**src/rtl/instr_fetch_queue.sv**
```systemverilog
// Instruction prefetch queue: sequential req/ack reads from instruction memory into a
// show-ahead FIFO of {instr, pc}, with flush/redirect, skip-next and halt.
module instr_fetch_queue #(
  parameter int DEPTH   = 4,
  parameter int ADDR_W  = 7,
  parameter int INSTR_W = 12
) (
  input  logic               clk1,
  input  logic               rst,
  output logic               imem_req,
  output logic [ADDR_W-1:0]  imem_adr,
  input  logic               imem_ack,
  input  logic [INSTR_W-1:0] imem_data,
  output logic               out_valid,
  output logic [INSTR_W-1:0] out_instr,
  output logic [ADDR_W-1:0]  out_pc,
  input  logic               out_ready,
  input  logic               skip,
  input  logic               flush,
  input  logic [ADDR_W-1:0]  flush_pc,
  input  logic               halt
);

  localparam int PTR_W = (DEPTH > 1) ? $clog2(DEPTH) : 1;
  localparam int CNT_W = $clog2(DEPTH + 1);

  typedef enum logic [1:0] {IDLE, REQ, DRAIN} state_e;

  state_e             state_q, state_d;
  logic [ADDR_W-1:0]  fpc_q, fpc_d;
  logic [ADDR_W-1:0]  adr_q, adr_d;
  logic               req_q;
  logic               valid_q;
  logic               skip_pend_q, skip_pend_d;
  logic [CNT_W-1:0]   count_q, count_d;
  logic [PTR_W-1:0]   rd_ptr_q, rd_ptr_d;
  logic [PTR_W-1:0]   wr_ptr_q, wr_ptr_d;
  logic [INSTR_W-1:0] instr_q [DEPTH];
  logic [ADDR_W-1:0]  pc_q    [DEPTH];

  logic ack_req;
  logic drop;
  logic wr;
  logic pop;
  logic issue;

  assign imem_req  = req_q;
  assign imem_adr  = adr_q;
  assign out_valid = valid_q;
  assign out_instr = instr_q[rd_ptr_q];
  assign out_pc    = pc_q[rd_ptr_q];

  // A skip that finds the FIFO empty consumes the word arriving on the same edge.
  assign ack_req = imem_ack && (state_q == REQ);
  assign drop    = skip_pend_q || (skip && !valid_q);
  assign wr      = ack_req && !drop;
  assign pop     = valid_q && (out_ready || skip);

  always_comb begin
    state_d     = state_q;
    fpc_d       = fpc_q;
    adr_d       = adr_q;
    skip_pend_d = skip_pend_q;
    count_d     = count_q;
    rd_ptr_d    = rd_ptr_q;
    wr_ptr_d    = wr_ptr_q;
    issue       = 1'b0;
    if (flush) begin
      count_d     = '0;
      rd_ptr_d    = '0;
      wr_ptr_d    = '0;
      skip_pend_d = 1'b0;
      fpc_d       = flush_pc;
      state_d     = ((state_q != IDLE) && !imem_ack) ? DRAIN : IDLE;
    end else begin
      if (wr)  wr_ptr_d = wr_ptr_q + PTR_W'(1);
      if (pop) rd_ptr_d = rd_ptr_q + PTR_W'(1);
      count_d = count_q + CNT_W'(wr) - CNT_W'(pop);
      if (ack_req) begin
        fpc_d       = fpc_q + ADDR_W'(1);
        skip_pend_d = 1'b0;
      end else if (skip && !valid_q) begin
        skip_pend_d = 1'b1;
      end
      issue = !halt && (count_d < CNT_W'(DEPTH));
      case (state_q)
        IDLE: begin
          if (issue) begin
            state_d = REQ;
            adr_d   = fpc_q;
          end
        end
        REQ: begin
          if (imem_ack) begin
            state_d = issue ? REQ : IDLE;
            if (issue) adr_d = fpc_d;
          end
        end
        DRAIN: begin
          if (imem_ack) begin
            state_d = issue ? REQ : IDLE;
            if (issue) adr_d = fpc_q;
          end
        end
        default: state_d = IDLE;
      endcase
    end
  end

  always_ff @(posedge clk1) begin
    if (rst) begin
      state_q     <= IDLE;
      fpc_q       <= '0;
      adr_q       <= '0;
      req_q       <= 1'b0;
      valid_q     <= 1'b0;
      skip_pend_q <= 1'b0;
      count_q     <= '0;
      rd_ptr_q    <= '0;
      wr_ptr_q    <= '0;
      for (int i = 0; i < DEPTH; i++) begin
        instr_q[i] <= '0;
        pc_q[i]    <= '0;
      end
    end else begin
      state_q     <= state_d;
      fpc_q       <= fpc_d;
      adr_q       <= adr_d;
      req_q       <= (state_d != IDLE);
      valid_q     <= (count_d != '0);
      skip_pend_q <= skip_pend_d;
      count_q     <= count_d;
      rd_ptr_q    <= rd_ptr_d;
      wr_ptr_q    <= wr_ptr_d;
      if (!flush && wr) begin
        instr_q[wr_ptr_q] <= imem_data;
        pc_q[wr_ptr_q]    <= adr_q;
      end
    end
  end

endmodule

```
**config.mk**
```make
export PLATFORM = ihp-sg13g2
export DESIGN_NAME = instr_fetch_queue
export DESIGN_NICKNAME = d
export VERILOG_FILES = /design/src/rtl/instr_fetch_queue.sv
export SDC_FILE = /design/constraint.sdc
export NUM_CORES = 1
export LEC_CHECK = 0
export ABC_AREA = 1
export BUFFER_PORTS_ARGS = -buffer_cell sg13g2_buf_2
export CAP_MARGIN = 30
export CORE_MARGIN = 24
export CORE_UTILIZATION = 55
export DETAILED_ROUTE_END_ITERATION = 6
export GPL_TIMING_DRIVEN = 1
export PLACE_DENSITY = 0.87
export SYNTH_ARGS = -nofsm -noshare
export SYNTH_HDL_FRONTEND = slang
export SYNTH_SLANG_ARGS = --single-unit
```
**constraint.sdc**
```tcl
create_clock -name clk1 -period 1.4 [get_ports clk1]
set_input_delay 0.21 -clock clk1 [delete_from_list [all_inputs] [get_ports clk1]]
set_output_delay 0.21 -clock clk1 [all_outputs]
set_load 0.01 [all_outputs]
```
[Yosys cells after proc, flatten, opt, wreduce, memory -nomap -nowiden]
Memory sizes are Yosys's and may differ from the RTL's. A register that Yosys moved wholly into a read port is not among the register bits.
Cells that the tools add are included.
Widths: inputs -> output; s select.
Storage, ports and cells
  bits in writable memories: 76
  bits in registers: 26
  bits of input ports: 26
  bits in read-only memories: 0
  bits in latches: 0
  memories: 2
Operators by class
  reductions and logical operators: 25
  equality and inequality tests: 5
  shift-type cells: 0
  muxes and demuxes: 29
  add/subtract/negate cells: 5
  bitwise gates (word level): 1
  multipliers: 0
  $lt $le $gt $ge: 1
  divide/modulo/power cells: 0
Memory list
  instr_q: depth 4, width 12, read ports 1, clocked after Yosys merged registers in 1, write ports 4, line 38  | logic [INSTR_W-1:0] instr_q [DEPTH];
  pc_q: depth 4, width 7, read ports 1, clocked after Yosys merged registers in 1, write ports 4, line 39  | logic [ADDR_W-1:0] pc_q [DEPTH];
Operator list (number)
  $mux 7: 7
  $pmux 7 s3: 1
  $mux 2: 10
  $mux 12: 1
  $reduce_or 12->1: 1
  $mux 1: 8
  $add 7x1->7 const B: 1
  $logic_and 1x1->1: 7
  $reduce_or 7->1: 1
  $reduce_bool 3->1: 2
  $logic_not 1->1: 5
  $reduce_and 5->1: 1
  $add 2x1->2 const B: 2
  $ne 2x2->1 const B: 2
  $pmux 2 s2: 1
  $reduce_bool 2->1: 2
  $reduce_or 2->1: 2
  $add 3x1->3: 1
  $lt 3x3->1 const B: 1
  $mux 3: 1
  $reduce_or 3->1: 1
  $sub 3x1->3: 1
  $eq 2x1->1 const B: 1
  $eq 2x2->1 const B: 1
  other kinds (4): 5

[Depth between registers and ports, before layout]
  depth after elaboration: 14
  gate-level depth with buffers: 15

[Least setup slack after synthesis]
OpenSTA, ideal clock, no wires.
  path type: reg-to-reg
  start: register state_q[0]
  end: register adr_q[0] (netlist: imem_adr[0])
  setup time: 120 ps
  stages on the path, launching flop included: 14
  data arrival time: 1142 ps
  slack: 139 ps
  path through: dfrbpq_1 -> nand3_1 -> nor2_2 -> nand2_2 -> a21oi_2 -> nand2_2 -> nand2_1 -> nand2_2 -> nand2_2 -> buf_8 -> nand3_1 -> buf_4 -> nand2_2 -> nor2b_2
On the way
  word-level cells in the longest chain between the ends: 10
  elaborated cells on any way between the ends: 20
  classes of those cells: 2 x add/sub; 1 x order compare; 5 x eq/ne; 6 x mux; 6 x reduce/logical
RTL lines
  start: declaration: line 29  | state_e state_q, state_d;
  start signal: assignment: line 126  | state_q <= state_d;
  $eq 2x1->1: line 54, 86
  $logic_and 1x1->1: line 54  | assign ack_req = imem_ack && (state_q == REQ);
  $logic_and 1x1->1: line 56  | assign wr = ack_req && !drop;
  $add 3x1->3: line 78  | count_d = count_q + CNT_W'(wr) - CNT_W'(pop);
  $sub 3x1->3: line 78
  $lt 3x3->1: line 85  | issue = !halt && (count_d < CNT_W'(DEPTH));
  $logic_and 1x1->1: line 85
  $mux 7 (2 in series)
  $pmux 7 s3: line 86  | case (state_q)
  end signal: assignment: line 128  | adr_q <= adr_d;
  end: declaration: line 31  | logic [ADDR_W-1:0] adr_q, adr_d;
Several ways; a longest one is shown, not always the timed one. The select of a mux whose other input is x is not followed.
A chain may end at the register's enable or synchronous reset.

==> run metrics <==
status=finished, violations left; failing checks=fanout limit; Synthesis Warnings=1; mapped cell area=slightly above 9000 sq um; Iteration-0 DRC Markers=292; synth unique cells=29; total die area=~31000 sq um; first-pass GRT wire length=between 20000 and 30000 um; layout cell share with drive strength beyond 1=18.9%; grt ovf=0; WL Metal2=about 9600 um; DR pass1 iterations=4; leading cell types by count after synthesis=nand2_1, dfrbpq_1, a21oi_1; total routed wirelength=roughly 18000 um; initial antenna violation count=0; Worst-Margin Slew=~280 ps; flops & latches, synth=104; antenna-violating nets left=0; Worst-Skew Late Latency=340 ps; maximum clock rate=approximately 740 MHz; Tap Cells=0; fin cells=about 810; die height=between 150 and 200 um; top post-synthesis cells by area=dfrbpq_1, nand2_1, a21oi_1; Setup-failing EPs final=0; Setup Crit Path Kind=flop to output pin; pwr/cell area=~550 nW/um^2; CP max FO=8; setup repair after global routing missed its margin=true; largest net degree at the start of global routing=17; CTS tree=built; Worst EP required=1190 ps; final hold vios=0; Top FF cell, synth=dfrbpq_1; Fin Setup TNS=0 ps; number of remaining DRC errors=0; Rel. slew slack=roughly nine tenths; Via-to-Cell Ratio=approximately 5.6; max-fanout violation count=1; Max VDD drop=7.37 mV; cell count after synthesis=about 590; GPL Wtd Cong=around 0.51; pins over their slew limit=0; sequential area share after synthesis=about 55%; H-tree levels=4; total power draw=6.24 mW; Core Region=about 16000 sq um; Vias=approximately 4500; Metal3 routed WL=between 7000 and 8000 um; Startpoint Class=flop; Post-DP HPWL=13500 um; min Tclk post-route=between 1000 and 1500 ps; # IOs=54; Rows=33; worst hold path class=input pin to flop; most numerous cell in the Yosys netlist=nand2_1; Clk pin slew, worst setup/hold paths=about 40 ps; CTS Buffer Depth=2; Synth top area share=between 50% and 60%; Synth area leader=dfrbpq_1; clock skew=between 5 and 6 ps; Critical Path AT=~1100 ps; utilization after layout=between 70% and 80%; root buffer cell=buf_4; Initial Utilization=57.1%; number of port buffers=53; # hold bufs at CTS=0; vias in the first global route=~4400; Die W=177 um; Avg Synthesized Cell Area=around 16 sq um; Layout area overhead=23.2%; ant diodes=0; Tcrit/Tclk final=96.6%; WL Metal4=between 700 and 800 um; max-cap violation count=0; TritonCTS Buffers=17; drt wl/cell=roughly 22 um; # nets final=825; Critical Path Sink Type=output pin; cell leakage power=between 300 and 400 nW; Total GRT Usage=under 10%; CTS sink cnt=approximately 100; placed cells=~770
## stage by stage
stage / instance area [sq um] / hold WS (ps) / setup WS (ps)
finish: 11300 / 43.3 / 47.5
global route: 11300 / 20.4 / -36.2
CTS: 11000 / 27.2 / 5.35
detailed placement: 10600 / 282 / -31.6
global placement: 10600 / 277 / 60.3
floorplan: 9940 / 268 / 139
## per-layer routing
metal / track usage, % / part of all wire [%] / up-vias
Metal3: 11.5 / 41 / 155
Metal2: 20.0 / 54 / 2021
Metal4: 0.0576 / 4.3 / 10
Metal5: 0 / 0.36 / -
Metal1: - / - / 2325
## where the power goes
part | switching (mW) | internal [mW]
Sequential | 0.0379 | 4.13
Combinational | 0.277 | 0.195
Clock | 0.724 | 0.880
Total | 1.04 | 5.20
## kinds of logic (layout without fill, tap and decap cells)
family | Yosys count | after routing | synth area share, %
xor+xnor | 6 | 6 | 0.948
compound gates | 158 | 158 | 16.1
flops | 104 | 104 | 55.4
buf+inv | 99 | 213 | 7.58
other cells | 1 | 104 | 0.0790
simple gates | 220 | 220 | 19.9
## worst paths after layout
| check | start | to | slack [ps] | depth (start not counted) |
|---|---|---|---|---|
| max reg2reg | state_q[0]$_SDFF_PP0_ | imem_adr[6]$_SDFFE_PP0P_ | 70 | 13 |
| min reg2reg | instr_q[2][5]$_SDFFCE_PN0P_ | instr_q[2][5]$_SDFFCE_PN0P_ | 290 | 2 |
| max | flop | out_pc[4] | 50 | 6 |
| min | imem_ack | state_q[1]$_SDFF_PP0_ | 40 | 2 |
## sequential cells by signal (all words and copies together) (netlist names), named ones only
name	cells
instr_q	48
count_q	3
state_q	2
imem_req	1
out_valid	1
rd_ptr_q	2
skip_pend_q	1
fpc_q	7
wr_ptr_q	2
pc_q	28
imem_adr	7
## worst max-delay path: stages, from the launching register on
cell	delay, ps
dfrbpq_2	240
inv_2	70
buf_8	90
buf_4	110
nand2_1	60
a22oi_1	120
buf_2	120
## layout make-up
| type | count | area, sq um |
|---|---|---|
| clock inverters | 8 | 43.5 |
| clock buffers | 17 | 392 |
| flip-flops and latches | 104 | 5100 |
| tie cells | 104 | 755 |
| repair buffers | 123 | 1230 |
| multi-input cells | 384 | 3420 |
| inverters | 65 | 381 |
| fillers | 731 | 4780 |
## cells in the final DEF (no fill, tap or decap), types with 2 or more instances in the layout
cell type	Yosys	layout
nor3_1	8	8
a21oi_2	2	4
buf_4	6	14
dfrbpq_1	104	100
nor2_2	4	7
buf_8	1	24
o21ai_1	68	68
xnor2_1	5	5
nand3_1	6	6
inv_4	1	3
buf_1	16	39
nand2_2	13	15
nand4_1	8	8
nor3_2	5	5
inv_1	58	64
dfrbpq_2	0	4
nand2b_1	6	6
a21oi_1	69	67
a22oi_1	19	19
buf_2	11	63
and3_1	2	2
tiehi	1	104
inv_2	6	6
nor2_1	47	44
nand2_1	111	109
nor2b_2	7	7
## repair_timing
item / 4_1_cts / 5_1_grt
pin swaps: 0 / 12
setup endpoints to repair: 18 / 89
setup buffers: 0 / 15
gates resized for setup: 14 / 37
Power figures use the tool's default switching activity.
